===== src/rtl/quad_decoder_multi_if.sv =====
// -----------------------------------------------------------------------------
// quad_decoder_multi_if
//   Bundles the encoder-pin inputs, control strobes and decoded outputs of
//   quad_decoder_multi so the decoder and its user share one port.
//
//   Parameters : CHANNELS, POS_W (must match the decoder instance)
//   Signals    : quad_in  [2*CHANNELS]     raw pins, ch n: bit 2n = A, 2n+1 = B
//                clear    [CHANNELS]       synchronous position clear
//                err_clr  [CHANNELS]       synchronous error-flag clear
//                pos_out  [CHANNELS*POS_W] detent positions
//                step_cw  [CHANNELS]       one-cycle detent-increment pulse
//                step_ccw [CHANNELS]       one-cycle detent-decrement pulse
//                err      [CHANNELS]       sticky illegal-transition flag
//                vel_out  [CHANNELS*8]     detents per window (QDEC_VELOCITY_EN)
//   Modports   : master drives pins/strobes, slave is the decoder.
// -----------------------------------------------------------------------------
interface quad_decoder_multi_if #(
  parameter int CHANNELS = 2,
  parameter int POS_W    = 8
);
  logic [2*CHANNELS-1:0]     quad_in;
  logic [CHANNELS-1:0]       clear;
  logic [CHANNELS-1:0]       err_clr;
  logic [CHANNELS*POS_W-1:0] pos_out;
  logic [CHANNELS-1:0]       step_cw;
  logic [CHANNELS-1:0]       step_ccw;
  logic [CHANNELS-1:0]       err;
`ifdef QDEC_VELOCITY_EN
  logic [CHANNELS*8-1:0]     vel_out;

  modport master (
    output quad_in, clear, err_clr,
    input  pos_out, step_cw, step_ccw, err, vel_out
  );
  modport slave (
    input  quad_in, clear, err_clr,
    output pos_out, step_cw, step_ccw, err, vel_out
  );
`else
  modport master (
    output quad_in, clear, err_clr,
    input  pos_out, step_cw, step_ccw, err
  );
  modport slave (
    input  quad_in, clear, err_clr,
    output pos_out, step_cw, step_ccw, err
  );
`endif
endinterface


===== src/rtl/quad_decoder_multi.sv =====
// -----------------------------------------------------------------------------
// quad_decoder_multi
//   Multi-channel quadrature (rotary encoder) decoder. Per channel:
//   2-flop synchroniser and per-bit debouncer on A/B, Gray-code decode into an
//   up/down sub-step counter, detent position taken as the counter's upper
//   POS_W bits (wrap or saturate), one-cycle detent pulses and a sticky flag
//   for illegal double-edge transitions.
//
//   Ports:
//     clk  - clock
//     rst  - asynchronous active-high reset
//     bus  - quad_decoder_multi_if.slave (pins, clear, err_clr, pos_out,
//            step_cw, step_ccw, err[, vel_out])
//
//   Optional feature (macro QDEC_VELOCITY_EN): adds parameter WIN_LOG2 and
//   drives bus.vel_out with the number of detent pulses per channel seen in
//   each 2^WIN_LOG2-clock window (saturating at 255).
// -----------------------------------------------------------------------------
module quad_decoder_multi #(
  parameter int CHANNELS   = 2,
  parameter int POS_W      = 8,
  parameter int STEPS_LOG2 = 2,
  parameter int DEB_CYCLES = 4,
  parameter int SATURATE   = 0
`ifdef QDEC_VELOCITY_EN
  ,
  parameter int WIN_LOG2   = 16
`endif
) (
  input  logic                 clk,
  input  logic                 rst,
  quad_decoder_multi_if.slave  bus
);

  localparam int              CNT_W    = POS_W + STEPS_LOG2;
  localparam logic [7:0]      DEB_LAST = 8'(DEB_CYCLES - 1);
  localparam logic [CNT_W-1:0] CNT_MAX = '1;

  // Synchroniser fill tracker: sync2 only carries real pin values from the
  // second edge after reset, so priming must not look at it before then.
  logic [1:0] fill_q, fill_d;
  logic       sync_ready;

  always_comb begin
    fill_d = fill_q;
    if (fill_q != 2'd2) fill_d = fill_q + 2'd1;
  end

  assign sync_ready = (fill_q == 2'd2);

  always_ff @(posedge clk or posedge rst) begin
    if (rst) fill_q <= '0;
    // NOTE: flops use non-blocking assignments so every register samples the
    // pre-edge value of the others, independent of statement order.
    else     fill_q <= fill_d;
  end

  logic [CHANNELS-1:0]       cw_vec;
  logic [CHANNELS-1:0]       ccw_vec;
  logic [CHANNELS-1:0]       err_vec;
  logic [CHANNELS*POS_W-1:0] pos_vec;

  for (genvar n = 0; n < CHANNELS; n++) begin : g_ch
    // Bit 0 = A, bit 1 = B throughout.
    logic [1:0]      sync1_q, sync2_q;
    logic [1:0]      deb_q, deb_d;
    logic [1:0][7:0] deb_cnt_q, deb_cnt_d;
    logic [1:0]      prev_q, prev_d;
    logic            primed_q, primed_d;
    logic [CNT_W-1:0] cnt_q, cnt_d;
    logic            cw_q, cw_d, ccw_q, ccw_d, err_q, err_d;

    logic a_chg, b_chg, dir_ccw, step_up, step_dn, illegal;
    logic [CNT_W-1:0] cnt_up, cnt_dn;

    // Debounce: a bit follows its synced value only after DEB_CYCLES
    // consecutive disagreeing clocks; any agreement restarts the count.
    always_comb begin
      // NOTE: defaults first so every path assigns every output and no latch
      // is inferred.
      deb_d     = deb_q;
      deb_cnt_d = deb_cnt_q;
      for (int b = 0; b < 2; b++) begin
        if (sync2_q[b] == deb_q[b]) begin
          deb_cnt_d[b] = '0;
        end else if (deb_cnt_q[b] == DEB_LAST) begin
          deb_d[b]     = sync2_q[b];
          deb_cnt_d[b] = '0;
        end else begin
          deb_cnt_d[b] = deb_cnt_q[b] + 8'd1;
        end
      end
    end

    // Quadrature decode. A legal move changes exactly one bit; its direction
    // is A(prev) xor B(now): 0 for the 00->10->11->01 sequence, 1 for reverse.
    assign a_chg   = prev_q[0] ^ deb_q[0];
    assign b_chg   = prev_q[1] ^ deb_q[1];
    assign dir_ccw = prev_q[0] ^ deb_q[1];
    assign step_up = primed_q & (a_chg ^ b_chg) & ~dir_ccw;
    assign step_dn = primed_q & (a_chg ^ b_chg) &  dir_ccw;
    assign illegal = primed_q & a_chg & b_chg;

    // Saturate mode clamps the full sub-step counter; wrap mode relies on
    // natural modulo-2^CNT_W arithmetic.
    always_comb begin
      cnt_up = cnt_q + 1'b1;
      cnt_dn = cnt_q - 1'b1;
      if (SATURATE != 0) begin
        if (cnt_q == CNT_MAX) cnt_up = cnt_q;
        if (cnt_q == '0)      cnt_dn = cnt_q;
      end
    end

    always_comb begin
      prev_d   = prev_q;
      primed_d = primed_q;
      cnt_d    = cnt_q;
      cw_d     = 1'b0;
      ccw_d    = 1'b0;
      err_d    = err_q;

      if (!primed_q) begin
        // Prime from the first settled debounced sample: synchroniser filled
        // and no debounce change pending, so the initial pin state is never
        // mistaken for a transition from the reset value.
        if (sync_ready && (sync2_q == deb_q)) begin
          prev_d   = deb_q;
          primed_d = 1'b1;
        end
      end else begin
        prev_d = deb_q;
        if (step_up) begin
          cnt_d = cnt_up;
          cw_d  = (cnt_up[CNT_W-1:STEPS_LOG2] != cnt_q[CNT_W-1:STEPS_LOG2]);
        end else if (step_dn) begin
          cnt_d = cnt_dn;
          ccw_d = (cnt_dn[CNT_W-1:STEPS_LOG2] != cnt_q[CNT_W-1:STEPS_LOG2]);
        end
      end

      // A new illegal transition outranks a simultaneous clear request.
      if (bus.err_clr[n]) err_d = 1'b0;
      if (illegal)        err_d = 1'b1;

      // Clear outranks a same-cycle step and swallows its pulse.
      if (bus.clear[n]) begin
        cnt_d = '0;
        cw_d  = 1'b0;
        ccw_d = 1'b0;
      end
    end

    always_ff @(posedge clk or posedge rst) begin
      if (rst) begin
        sync1_q   <= '0;
        sync2_q   <= '0;
        deb_q     <= '0;
        deb_cnt_q <= '0;
        prev_q    <= '0;
        primed_q  <= 1'b0;
        cnt_q     <= '0;
        cw_q      <= 1'b0;
        ccw_q     <= 1'b0;
        err_q     <= 1'b0;
      end else begin
        sync1_q   <= bus.quad_in[2*n +: 2];
        sync2_q   <= sync1_q;
        deb_q     <= deb_d;
        deb_cnt_q <= deb_cnt_d;
        prev_q    <= prev_d;
        primed_q  <= primed_d;
        cnt_q     <= cnt_d;
        cw_q      <= cw_d;
        ccw_q     <= ccw_d;
        err_q     <= err_d;
      end
    end

    assign cw_vec[n]                  = cw_q;
    assign ccw_vec[n]                 = ccw_q;
    assign err_vec[n]                 = err_q;
    assign pos_vec[n*POS_W +: POS_W]  = cnt_q[CNT_W-1:STEPS_LOG2];
  end

  assign bus.step_cw  = cw_vec;
  assign bus.step_ccw = ccw_vec;
  assign bus.err      = err_vec;
  assign bus.pos_out  = pos_vec;

`ifdef QDEC_VELOCITY_EN
  // Free-running measurement window shared by all channels.
  logic [WIN_LOG2-1:0] win_q, win_d;
  logic                win_end;

  assign win_d   = win_q + 1'b1;
  assign win_end = &win_q;

  always_ff @(posedge clk or posedge rst) begin
    if (rst) win_q <= '0;
    else     win_q <= win_d;
  end

  logic [CHANNELS*8-1:0] vel_vec;

  for (genvar n = 0; n < CHANNELS; n++) begin : g_vel
    logic [7:0] acc_q, acc_d, vel_q, vel_d, acc_inc;

    // The pulse on the window's last cycle is folded into the value that
    // gets published, then the accumulator restarts from zero.
    always_comb begin
      acc_inc = acc_q;
      if ((cw_vec[n] | ccw_vec[n]) && (acc_q != 8'hFF)) acc_inc = acc_q + 8'd1;
      acc_d = acc_inc;
      vel_d = vel_q;
      if (win_end) begin
        vel_d = acc_inc;
        acc_d = '0;
      end
    end

    always_ff @(posedge clk or posedge rst) begin
      if (rst) begin
        acc_q <= '0;
        vel_q <= '0;
      end else begin
        acc_q <= acc_d;
        vel_q <= vel_d;
      end
    end

    assign vel_vec[n*8 +: 8] = vel_q;
  end

  assign bus.vel_out = vel_vec;
`endif

endmodule

===== src/flat_wrapper.sv =====
// flat-port wrapper written by rule: the top's interface ports become plain ports
module quad_decoder_multi_flat 
#(
  parameter int CHANNELS   = 2,
  parameter int POS_W      = 8,
  parameter int STEPS_LOG2 = 2,
  parameter int DEB_CYCLES = 4,
  parameter int SATURATE   = 0

)
  (clk, rst, bus_quad_in, bus_clear, bus_err_clr, bus_pos_out, bus_step_cw, bus_step_ccw, bus_err);
  quad_decoder_multi_if #(.CHANNELS(CHANNELS), .POS_W(POS_W)) bus_i ();
  input  logic clk;
  input  logic rst;
  input wire logic [$bits(bus_i.quad_in)-1:0] bus_quad_in;
  input wire logic [$bits(bus_i.clear)-1:0] bus_clear;
  input wire logic [$bits(bus_i.err_clr)-1:0] bus_err_clr;
  output wire logic [$bits(bus_i.pos_out)-1:0] bus_pos_out;
  output wire logic [$bits(bus_i.step_cw)-1:0] bus_step_cw;
  output wire logic [$bits(bus_i.step_ccw)-1:0] bus_step_ccw;
  output wire logic [$bits(bus_i.err)-1:0] bus_err;
  assign bus_i.quad_in = bus_quad_in;
  assign bus_i.clear = bus_clear;
  assign bus_i.err_clr = bus_err_clr;
  assign bus_pos_out = bus_i.pos_out;
  assign bus_step_cw = bus_i.step_cw;
  assign bus_step_ccw = bus_i.step_ccw;
  assign bus_err = bus_i.err;
  quad_decoder_multi #(.CHANNELS(CHANNELS), .POS_W(POS_W), .STEPS_LOG2(STEPS_LOG2), .DEB_CYCLES(DEB_CYCLES), .SATURATE(SATURATE)) u_core (.clk(clk), .rst(rst), .bus(bus_i));
endmodule

===== config.mk =====
export PLATFORM = ihp-sg13g2
export DESIGN_NAME = quad_decoder_multi_flat
export DESIGN_NICKNAME = d
export VERILOG_FILES = /design/src/rtl/quad_decoder_multi_if.sv /design/src/rtl/quad_decoder_multi.sv /design/src/flat_wrapper.sv
export SDC_FILE = /design/constraint.sdc
export NUM_CORES = 1
export LEC_CHECK = 0
export BUFFER_PORTS_ARGS = -buffer_cell sg13g2_buf_2
export CAP_MARGIN = 20
export CELL_PAD_IN_SITES_DETAIL_PLACEMENT = 1
export CELL_PAD_IN_SITES_GLOBAL_PLACEMENT = 1
export CORE_MARGIN = 30
export CORE_UTILIZATION = 40
export CTS_BUF_LIST = sg13g2_buf_16
export DETAILED_ROUTE_END_ITERATION = 12
export PLACE_DENSITY = 0.74
export SETUP_SLACK_MARGIN = 0.02
export SYNTH_ARGS = -nofsm -noshare
export SYNTH_HDL_FRONTEND = slang
export SYNTH_SLANG_ARGS = --single-unit

===== constraint.sdc =====
create_clock -name clk -period 2.15 [get_ports clk]
set_input_delay 0.1075 -clock clk [delete_from_list [all_inputs] [get_ports clk]]
set_output_delay 0.1075 -clock clk [all_outputs]
set_load 0.02 [all_outputs]

### After elaboration in Yosys (flattened, before gate mapping)

Index checks and enable logic that the tools add are counted.

| storage, ports and cells | value |
|---|---|
| input port bits | 10 |
| output and inout port bits | 22 |
| register bits after elaboration | 78 |

| operators by class | value |
|---|---|
| reductions and logical operators | 16 |
| eq/ne operators | 16 |
| muxes and demuxes | 42 |
| bitwise operators | 24 |
| add/subtract/negate cells | 9 |

Operators by type and width:

| kind | number |
|---|---|
| 2-to-1 mux 10 bit | 8 |
| 2-to-1 mux 8 bit | 8 |
| adder 8 x 1 -> 8 bit (second input constant) | 4 |
| == test 8 x 2 -> 1 bit (second input constant) | 4 |
| != test 8 bit | 4 |
| 2-to-1 mux 1 bit | 22 |
| adder 10 x 1 -> 10 bit (second input constant) | 2 |
| subtractor 10 x 1 -> 10 bit (second input constant) | 2 |
| AND reduction 2 bit | 6 |
| nonzero test 2 bit | 6 |
| bitwise AND 1 bit | 10 |
| 2-to-1 mux 2 bit | 4 |
| bitwise XOR 1 bit | 8 |
| inverter 1 bit | 6 |
| nonzero test 3 bit | 2 |
| == test 1 bit | 4 |
| == test 2 bit | 2 |
| adder 2 x 1 -> 2 bit (second input constant) | 1 |
| == test 2 bit (second input constant) | 1 |
| logical AND 1 bit | 2 |
| != test 2 bit (second input constant) | 1 |

### Logic depth before layout (Yosys ltp)

Gate-level depths: netlist of the first run.

| depth | value |
|---|---|
| depth in word-level cells | 8 |
| mapped depth | 6 |

### Least setup slack after synthesis of the first run

No wires, ideal clock.

| timing | value |
|---|---|
| kind | register -> register |
| from | register u_core.g_ch[0].deb_q[1] |
| to | register u_core.g_ch[0].cnt_q[7] |
| cell stages (with the launch flop) | 7 |
| period minus slack after synthesis | 1.266 ns |
| data arrival time | 1.144 ns |
| setup slack | 0.884 ns |
| setup time | 0.122 ns |
| path through | dfrbpq_1 > xnor2_1 > nand3_1 > buf_4 > or4_1 > a21oi_2 > mux2_1 |

| between the ends | value |
|---|---|
| word-level cells in the longest chain between the ends | 7 |

RTL lines:

| item | line | source |
|---|---|---|
| start: declaration | quad_decoder_multi.sv:66 | `logic [1:0] deb_q, deb_d;` |
| start signal: assignment | quad_decoder_multi.sv:158 | `deb_q <= '0;` |
| start signal: assignment | quad_decoder_multi.sv:169 | `deb_q <= deb_d;` |
| bitwise XOR 1 bit | quad_decoder_multi.sv:98 | `assign b_chg = prev_q[1] ^ deb_q[1];` |
| bitwise XOR 1 bit | quad_decoder_multi.sv:100, quad_decoder_multi.sv:101 |  |
| bitwise AND 1 bit | quad_decoder_multi.sv:100, quad_decoder_multi.sv:101 |  |
| bitwise AND 1 bit | quad_decoder_multi.sv:100 | `assign step_up = primed_q & (a_chg ^ b_chg) & ~dir_ccw;` |
| 2-to-1 mux 10 bit | quad_decoder_multi.sv:133 | `if (step_up) begin` |
| 2-to-1 mux 10 bit | quad_decoder_multi.sv:123 | `if (!primed_q) begin` |
| 2-to-1 mux 10 bit | quad_decoder_multi.sv:147 | `if (bus.clear[n]) begin` |
| end signal: assignment | quad_decoder_multi.sv:173 | `cnt_q <= cnt_d;` |
| end: declaration | quad_decoder_multi.sv:70 | `logic [CNT_W-1:0] cnt_q, cnt_d;` |

Parallel ways exist; a longest one is shown, timed or not. The select of a mux whose other input is x is not followed.
A chain may end at the register's enable or synchronous reset.

### Worst setup path after layout of the first run

| timing | value |
|---|---|
| from | register u_core.g_ch[0].deb_q[0] |
| to | register u_core.g_ch[0].cnt_q[3] |

| between the ends | value |
|---|---|
| word-level cells in the longest chain between the ends | 7 |

RTL lines:

| item | line | source |
|---|---|---|
| bitwise XOR 1 bit (*) | quad_decoder_multi.sv:97 | `assign a_chg = prev_q[0] ^ deb_q[0];` |
| bitwise XOR 1 bit (*) | quad_decoder_multi.sv:100, quad_decoder_multi.sv:101 |  |
| bitwise AND 1 bit (*) | quad_decoder_multi.sv:100, quad_decoder_multi.sv:101 |  |
| bitwise AND 1 bit | quad_decoder_multi.sv:100 |  |
| 2-to-1 mux 10 bit | quad_decoder_multi.sv:133 |  |
| 2-to-1 mux 10 bit | quad_decoder_multi.sv:123 |  |
| 2-to-1 mux 10 bit | quad_decoder_multi.sv:147 |  |

Every way passes the cells marked *; elsewhere a longest branch is shown, timed or not. The select of a mux whose other input is x is not followed.

==> results.cfg, run 1 <==
[cts]
cts.sinks = 78
cts-root-buf = buf_16
cts_resized = 0
worstSkewPairLatency_ps = 210
cts_tree = done
cts.path.max_buffers = 2
cts_made_buffers = 17
ctsHtreeMaxLevel = 4
clkSlewWorstSetupHoldPaths_ps = 20

[worst_setup_path]
cp-end-kind = flop
cp.required_ps = 2230
cp.depth = 6
cp_max_fo = 8
cpPeakStageDelay_ps = 240
cp.arrival_ps = 1480
cp_slowest_cell = dfrbpq_1
path_class = flop to flop
cpLargestDelayFamily = simple AND/OR/NAND/NOR gates
ff2ff_path_depth = 6
setup.worst_path.start_class = flop
critical_path_buf_inv_count = 1
worstPathCellList = xor2_1 -> xnor2_1 -> nand2_1 -> buf_1 -> or3_1 -> a21oi_1

[timing]
max-slew-margin-rel = 0.864
rsz0062_at_grt = false
fmax_mhz = 714
period_share = 0.651
fin_tns_setup_ps = 0
fin_crit_ps = 1400
worstMarginPinSlew_ps = 342
finalSetupViolations = 0
maxSlewViolCount = 0
hold_violations = 0
fin_skew_ps = 6.35
timing.hold.ws_ps = 42.8
fanout_violations = 1

[pwr]
peakVddDrop_mv = 12.6
cellLeakagePower_nw = 567
p_per_area_nw_per_um2 = 718

[floorplanning]
ios = 32
placeableCoreArea_um2 = 16800
tap_cells = 0
die_w_um = 191
initial_core_util = 0.410
die-area_um2 = 36600
rows = 34
fp.dieH_um = 191

[yosys]
seq_area_frac_synth = 0.554
synth_xor_area_frac = 0.0967
netlist_instances = 382
synth-seq-cells = 78
synthSimpleGateAreaFrac = 0.210
synth_nets = 392
synth_compound_area_frac = 0.0499
syn-cell-area_um2 = 6900
ys_types = 29
synth_comb_area_leader = simple AND/OR/NAND/NOR gates
avgSynthCellArea_um2 = 18.1
synth.mux.area_fraction = 0.0460
yosys_warnings = 1

[routing]
wl_metal3_um = 4470
wire_per_inst_um = 25.8
via_count = 2667
metal4_length_um = 66
routed_via_density = 6.22
drt_wl_total_um = 11100
drc = 0
wl_metal2_um = 6530
antenna_left = 0
first_iter_violations = 98
drt_pass1_iterations = 5

[placed_design]
place.gp.congestion = 0.471
hpwl_um = 8110
portBuffers = 31

[min_path]
hold_path_class = input pin to flop
min_path_cells = 2

[global_routing]
grt_pass1_vias = 2904
grtUsageTotal = 0.0426
grt_pass1_wl_um = 17900
grt_max_degree = 17
gr-total-overflow = 0
antenna_found_initial = 0

[final_layout]
multi_input_area_um2 = 2780
n_antenna_cell = 0
layout-area-overhead-vs-synth_pct = 15.3
nFillCells = 1105
nNetsFinal = 439
drive_above_1_share = 0.128
regArea_um2 = 3820

[status]
outcome = complete, but fails checks
violations = fanout limit

[run]
cap_violations = 0
[stage by stage]
step           worst slack (ps)  instances  utilization  total power [mW]  area (um2)
4_1_cts                     773        429        0.473              5.77        7960
2_1_floorplan               480        382            -              3.83        6900
6_report                    750        429        0.473              5.72        7960
3_3_place_gp                870        406        0.422              4.05        7110
3_5_place_dp                794        406        0.422              4.12        7110
5_1_grt                     657        429        0.473              6.00        7960
[path summary, 6_finish.rpt]
kind	startpoint	end	slack [ps]
max	u_core.g_ch[0].deb_q[0]	u_core.g_ch[0].cnt_q[3]	750
min	bus_err_clr[1]	u_core.g_ch[1].err_q	40
max in group asynchronous	rst	u_core.g_ch[1].deb_cnt_q[8]	1330
max reg2reg	u_core.g_ch[0].deb_q[0]	u_core.g_ch[0].cnt_q[3]	750
min in group asynchronous	rst	u_core.g_ch[1].deb_q[0]	210
min reg2reg	u_core.g_ch[1].sync1_q[0]	u_core.g_ch[1].sync2_q[0]	190
[worst reg2reg max path, delay by kind of cell (launching register included)]
kind,cells,stage delay [ps]
simple gates,2,400
xor+xnor,2,330
flops,1,240
buf+inv,1,200
compound gates,1,100
[routing by layer]
metal / vias to the layer above / share of wire / global-route usage
Metal1: 1428 / - / -
Metal2: 1219 / 0.59 / 0.115
Metal3: 20 / 0.40 / 0.0614
Metal4: 0 / 0.0060 / 0
Metal5: - / 0 / 0
[logic make-up after synthesis]
logic type	after synthesis
simple gates	165
flops	78
xor+xnor	46
buf+inv	41
compound gates	35
mux	17
[sequential cells by signal, summed over array words and instances (netlist names)]
register,cells
u_core.g_ch.deb_q,4
u_core.g_ch.primed_q,2
u_core.g_ch.sync2_q,4
u_core.fill_q,2
u_core.g_ch.prev_q,4
u_core.g_ch.deb_cnt_q,32
u_core.g_ch.cw_q,2
u_core.g_ch.err_q,2
u_core.g_ch.ccw_q,2
u_core.g_ch.cnt_q,20
u_core.g_ch.sync1_q,4
[cell usage after synthesis, drive strengths merged]
| library cell | number | area [um2] |
|---|---|---|
| nor3 | 6 | 54.4 |
| a221oi | 1 | 14.5 |
| xnor2 | 23 | 334 |
| xor2 | 23 | 334 |
| nor2b | 13 | 118 |
| mux2 | 17 | 318 |
| a21oi | 20 | 187 |
| buf | 30 | 241 |
| and4 | 3 | 43.5 |
| nand3b | 2 | 25.4 |
| a22oi | 3 | 32.5 |
| nand4 | 10 | 109 |
| dfrbpq | 78 | 3820 |
| nor4 | 7 | 76.2 |
| and2 | 13 | 118 |
| inv | 11 | 59.9 |
| nand3 | 21 | 191 |
| a21o | 3 | 38.1 |
| or4 | 2 | 29.0 |
| nor2 | 60 | 435 |
| or2 | 1 | 9.07 |
| nand2 | 16 | 116 |
| o21ai | 8 | 72.6 |
| or3 | 7 | 88.9 |
| nand2b | 4 | 36.3 |
[placed cells by master (no fill, tap or decap), types with 4 or more instances in the layout]
cell type | synthesis | routed
buf_16 | 0 | 17
nand2b_1 | 4 | 4
and2_1 | 13 | 13
buf_2 | 0 | 32
xnor2_1 | 23 | 23
nand2_1 | 16 | 16
mux2_1 | 12 | 12
or3_1 | 7 | 7
dlygate4sd3_1 | 0 | 4
nor2_1 | 60 | 60
dfrbpq_1 | 78 | 78
nand4_1 | 10 | 10
nand3_1 | 21 | 21
buf_1 | 28 | 22
xor2_1 | 23 | 23
nor3_1 | 6 | 6
o21ai_1 | 8 | 8
nor2b_1 | 13 | 13
nor4_1 | 7 | 7
inv_1 | 11 | 13
mux2_2 | 5 | 5
a21oi_1 | 19 | 19
[layout make-up]
class,instances,area share
Clock inverter,2,0.00137
Inverter,11,0.00752
Timing Repair Buffer,58,0.0648
Clock buffer,17,0.0969
Sequential cell,78,0.480
Multi-Input combinational cell,263,0.349
[power breakdown]
group | switching [mW] | internal, mW | total [mW]
Sequential | 0.199 | 2.38 | 2.58
Combinational | 0.842 | 0.697 | 1.54
Clock | 0.457 | 1.14 | 1.60
[what timing repair did]
item | in CTS | in global routing
endpoints found under the hold margin | 4 | 0
setup buffers | 0 | 0
hold buffers | 4 | 0
(Power assumes the default switching activity.)
==> run 2, diff against run 1 <==
PLACE_DENSITY = 0.77   (was 0.74)
clock period = 1.2 ns   (was 2.15 ns; I/O delays follow)
==> run 2 against run 1 <==
  * The run still ends with fanout limit unresolved
  * Combinational power is 120% higher
  * Setup slack worse by 730 ps
  * Core utilization is 3.0 points higher
  * Final area is 6.3% higher
  * Wire length is 6.3% higher
  * Worst hold slack worse by 5.9 ps
  * Clock skew is 2.6 ps lower
  * Critical endpoint is now u_core.g_ch[0].cnt_q[9]
  * Largest power group unchanged
==> results.cfg, run 2 (synthesized netlist as in run 1, its figures left out) <==
[routing]
drc = 0
routed_via_density = 5.90
wl_metal3_um = 4620
first_iter_violations = 122
drt_pass1_iterations = 4
antenna_left = 0
wl_metal2_um = 7000
via_count = 2849
wire_per_inst_um = 24.4
drt_wl_total_um = 11800
metal4_length_um = 152

[cts]
ctsHtreeMaxLevel = 4
cts.path.max_buffers = 2
cts_tree = done
cts-root-buf = buf_16
cts_made_buffers = 17
cts.sinks = 78
clkSlewWorstSetupHoldPaths_ps = 20
worstSkewPairLatency_ps = 210

[final_layout]
nFillCells = 1111
layout-area-overhead-vs-synth_pct = 22.6
final_area_um2 = 8460
top_regs = u_core.g_ch.deb_cnt_q (32), u_core.g_ch.cnt_q (20)
largest_reg_flops = 32
most-common-layout-cells = dfrbpq_1 (69), nor2_1 (57), buf_1 (51)
nNetsFinal = 480
final_common_cell = dfrbpq_1
n_antenna_cell = 0
regMostFlops = u_core.g_ch.deb_cnt_q
drive_above_1_share = 0.176

[global_routing]
antenna_found_initial = 0
grt_pass1_wl_um = 18900
grt_pass1_vias = 3052
grtUsageTotal = 0.0443
grt_max_degree = 17
gr-total-overflow = 0

[timing]
max-slew-margin-rel = 0.906
rsz0062_at_grt = true
finalSetupViolations = 0
fanout_violations = 1
period_share = 0.982
fin_tns_setup_ps = 0
fin_crit_ps = 1180
worstMarginPinSlew_ps = 237
fmax_mhz = 848
hold_violations = 0
fin_skew_ps = 3.79
timing.hold.ws_ps = 36.9
maxSlewViolCount = 0

[placed_design]
place.gp.congestion = 0.477
place_area_um2 = 7330
hpwl_um = 8440
portBuffers = 31

[floorplanning]
placeableCoreArea_um2 = 16800
die-area_um2 = 36600
ios = 32
fp.dieH_um = 191
initial_core_util = 0.410
tap_cells = 0
rows = 34
die_w_um = 191

[worst_setup_path]
worstSetupStartpoint = u_core.g_ch[0].cnt_q[0]
cp.required_ps = 1290
cp_max_fo = 3
crit_end = u_core.g_ch[0].cnt_q[9]
r2r_setup_slack_ps = 20
setup.worst_path.start_class = flop
cp.arrival_ps = 1270
rr_startpoint = u_core.g_ch[0].cnt_q[0]
cp-end-kind = flop
r2r-end = u_core.g_ch[0].cnt_q[9]
path_class = flop to flop
ff2ff_path_depth = 5

[status]
outcome = complete, but fails checks
violations = fanout limit

[pwr]
fin_total_pwr_mw = 10.9
cellLeakagePower_nw = 534
p_per_area_nw_per_um2 = 1280
peakVddDrop_mv = 14.1

[min_path]
hold_path_class = input pin to flop

[run]
cap_violations = 0
[run 2: cell types whose count changed in the layout (fill, tap and decap cells not counted), moves of 3 or more]
cell,before,now
nor2_2,0,3
buf_1,22,51
inv_1,13,25
dfrbpq_1,78,69
buf_2,32,39
nor2_1,60,57
dfrbpq_2,0,9
[run 2: metrics by stage]
stage / utilization / instances / setup WS (ps)
after floorplan: - / 382 / 20.5
after global placement: 0.435 / 432 / -4.65
after detailed placement: 0.435 / 432 / -3.74
after CTS: 0.493 / 471 / 23.2
after global routing: 0.502 / 483 / -24.4
final: 0.502 / 483 / 21.0
[run 2: worst max-delay path, stage by stage, from the launching register on]
cell and delay, ps:
dfrbpq_2 180, or4_1 230, nor3_2 110, nand3b_1 130
a221oi_1 220, mux2_1 200
[run 2: worst min-delay path by stage]
stage                              start                         to  slack [ps]  depth (start not counted)
after floorplan           bus_quad_in[0]  u_core.g_ch[0].sync1_q[0]          90                          0
after global placement    bus_quad_in[2]  u_core.g_ch[1].sync1_q[0]         150                          1
after detailed placement  bus_quad_in[3]  u_core.g_ch[1].sync1_q[1]         150                          1
after CTS                 bus_err_clr[0]       u_core.g_ch[0].err_q          20                          3
after global routing      bus_err_clr[0]       u_core.g_ch[0].err_q          20                          3
final                     bus_err_clr[0]       u_core.g_ch[0].err_q          40                          3
[run 2: where the power goes]
group / internal [mW] / total, mW / switching [mW]
Clock: 2.08 / 2.95 / 0.875
Combinational: 1.59 / 3.34 / 1.75
Sequential: 4.29 / 4.56 / 0.280
Total: 7.95 / 10.9 / 2.90
[run 2: layout make-up]
type	count	area (um2)	area share
clock buffers	17	771	0.0911
clock inverters	15	81.6	0.00965
inverters	11	61.7	0.00729
multi-input cells	263	2840	0.335
flip-flops and latches	78	3840	0.453
repair buffers	99	875	0.103
[run 2: routing by layer]
metal | global-route usage | share of wire | vias to the layer above
Metal5 | 0 | 0 | -
Metal4 | 0 | 0.013 | 0
Metal3 | 0.0639 | 0.39 | 29
Metal2 | 0.119 | 0.59 | 1292
Metal1 | - | - | 1528
[run 2: timing repair]
action	CTS	global route
hold endpoints to repair	7	0
setup endpoints to repair	9	20
resized for setup	5	20
hold buffers	6	0
pin swaps	2	22
setup buffers	1	12
==> run 3, diff against run 2 <==
CTS_BUF_LIST = not set   (was sg13g2_buf_16)
==> run 3 against run 2 <==
  * Global-route usage shrank 0.093 points
  * Worst hold slack better by 150 ps
  * Sequential share of layout area up 1.7 points
  * The flow still finishes with violations (fanout limit)
  * Combinational power shrank 2%
  * Via count is 0.74% lower
  * Highest routed layer unchanged
  * Power down 11%
  * Critical endpoint unchanged
==> results.cfg, run 3 (synthesized netlist as in run 1, its figures left out) <==
[status]
outcome = complete, but fails checks
violations = fanout limit

[final_layout]
nNetsFinal = 484
layout-area-overhead-vs-synth_pct = 18.2
fin_util = 0.484
largest_reg_flops = 32
most-common-layout-cells = dfrbpq_1 (69), buf_1 (65), nor2_1 (59)
top_regs = u_core.g_ch.deb_cnt_q (32), u_core.g_ch.cnt_q (20)
n_antenna_cell = 0
final_common_cell = dfrbpq_1
regMostFlops = u_core.g_ch.deb_cnt_q
drive_above_1_share = 0.170

[timing]
fmax_mhz = 864
finalSetupViolations = 0
fanout_violations = 1
rsz0062_at_grt = true
period_share = 0.965
max-slew-margin-rel = 0.905
finalWorstSetupSlack_ps = 42.2
timing.hold.ws_ps = 185
fin_tns_setup_ps = 0
hold_violations = 0
fin_crit_ps = 1160
fin_skew_ps = 5.16
maxSlewViolCount = 0
worstMarginPinSlew_ps = 237

[pwr]
clkPwrFrac = 0.189
power_switching_mw = 2.67
p_per_area_nw_per_um2 = 1180
peakVddDrop_mv = 9.52
internal_power_mw = 6.99
power_frac_comb = 0.340
p_sw_frac = 0.276
cellLeakagePower_nw = 542
pwr-share-seq = 0.472

[min_path]
min_path_cells = 2
hold_path_class = input pin to flop

[placed_design]
hpwl_um = 8440
place.gp.congestion = 0.477
portBuffers = 31
dp_slack_ps = -3.74

[floorplanning]
tap_cells = 0
initial_core_util = 0.410
die_w_um = 191
ios = 32
fp.dieH_um = 191
rows = 34
placeableCoreArea_um2 = 16800
die-area_um2 = 36600

[worst_setup_path]
cp.required_ps = 1420
cp-end-kind = flop
path_class = flop to flop
worstPathCellList = or4_1 -> nor3_2 -> nand3b_1 -> a221oi_1 -> mux2_1
cp_max_fo = 3
cp.arrival_ps = 1380
cp_slowest_cell = or4_1
cpPeakStageDelay_ps = 230
cp.depth = 5
ff2ff_path_depth = 5
critical_path_buf_inv_count = 0
setup.worst_path.start_class = flop
cpLargestDelayFamily = simple AND/OR/NAND/NOR gates

[global_routing]
grt_max_degree = 17
grt_pass1_wl_um = 18600
grtUsageTotal = 0.0433
grt_pass1_vias = 3062
gr-total-overflow = 0
antenna_found_initial = 0

[routing]
drt_wl_total_um = 11300
routed_via_density = 5.81
via_count = 2828
drc = 0
wire_per_inst_um = 23.2
antenna_left = 0
drt_pass1_iterations = 4
first_iter_violations = 104

[cts]
cts_made_buffers = 17
worstSkewPairLatency_ps = 340
cts.path.max_buffers = 2
cts.sinks = 78
ctsHtreeMaxLevel = 4
cts-root-buf = buf_4
cts_tree = done
clkSlewWorstSetupHoldPaths_ps = 30

[run]
cap_violations = 0
[run 3: changes by cell type in the layout (fill, tap and decap cells not counted)]
| cell | change |
|---|---|
| buf_1 | +14 |
| buf_16 | -17 |
| buf_4 | +1 |
| buf_8 | +16 |
| dlygate4sd3_1 | +3 |
| inv_1 | -13 |
| nor2_1 | +2 |
| nor2_2 | -2 |
[run 3: worst paths after layout]
kind,startpoint,end,slack [ps]
worst min register to register,u_core.g_ch[0].sync1_q[0],u_core.g_ch[0].sync2_q[0],190
worst min-delay path,bus_quad_in[2],u_core.g_ch[1].sync1_q[0],190
min in group asynchronous,rst,u_core.g_ch[1].deb_cnt_q[4],370
worst max register to register,u_core.g_ch[0].cnt_q[3],u_core.g_ch[0].cnt_q[9],40
worst max-delay path,u_core.g_ch[0].cnt_q[3],u_core.g_ch[0].cnt_q[9],40
max in group asynchronous,rst,u_core.g_ch[0].cnt_q[1],460
[run 3: per-stage QoR]
stage | total power [mW] | std cells | cell area (um2)
floorplan | 6.86 | 382 | 6910
global placement | 7.43 | 432 | 7330
detailed placement | 7.55 | 432 | 7330
CTS | 9.47 | 474 | 8000
global route | 10.2 | 487 | 8160
finish | 9.66 | 487 | 8160
[run 3: final cells by class]
| cell class | instances | area, um2 |
|---|---|---|
| repair buffers | 103 | 931 |
| fillers | 1140 | 8690 |
| flip-flops and latches | 78 | 3840 |
| clock inverters | 2 | 10.9 |
| clock buffers | 30 | 486 |
| multi-input cells | 263 | 2830 |
| inverters | 11 | 61.7 |
[run 3: repair_timing]
action                     4_1_cts  5_1_grt
hold buffers                     9        0
hold endpoints to repair        17        0
setup endpoints to repair        8       18
cloned                           0        0
setup buffers                    1       13
resized for setup                4       19
pin swaps                        2       24
[run 3: layer usage]
layer	wire, um	track usage
Metal3	4630	0.0655
Metal2	6560	0.113
Metal5	0	0
Metal4	123	0
[run 3: power groups by stage]
| stage | clock (mW) | sequential (mW) | combinational [mW] |
|---|---|---|---|
| final | 1.82 | 4.55 | 3.28 |
| after global routing | 1.97 | 4.61 | 3.63 |
| after CTS | 1.87 | 4.54 | 3.06 |
| after detailed placement | 0 | 4.57 | 2.98 |
| after global placement | 0 | 4.54 | 2.88 |
| after floorplan | 0 | 4.54 | 2.32 |
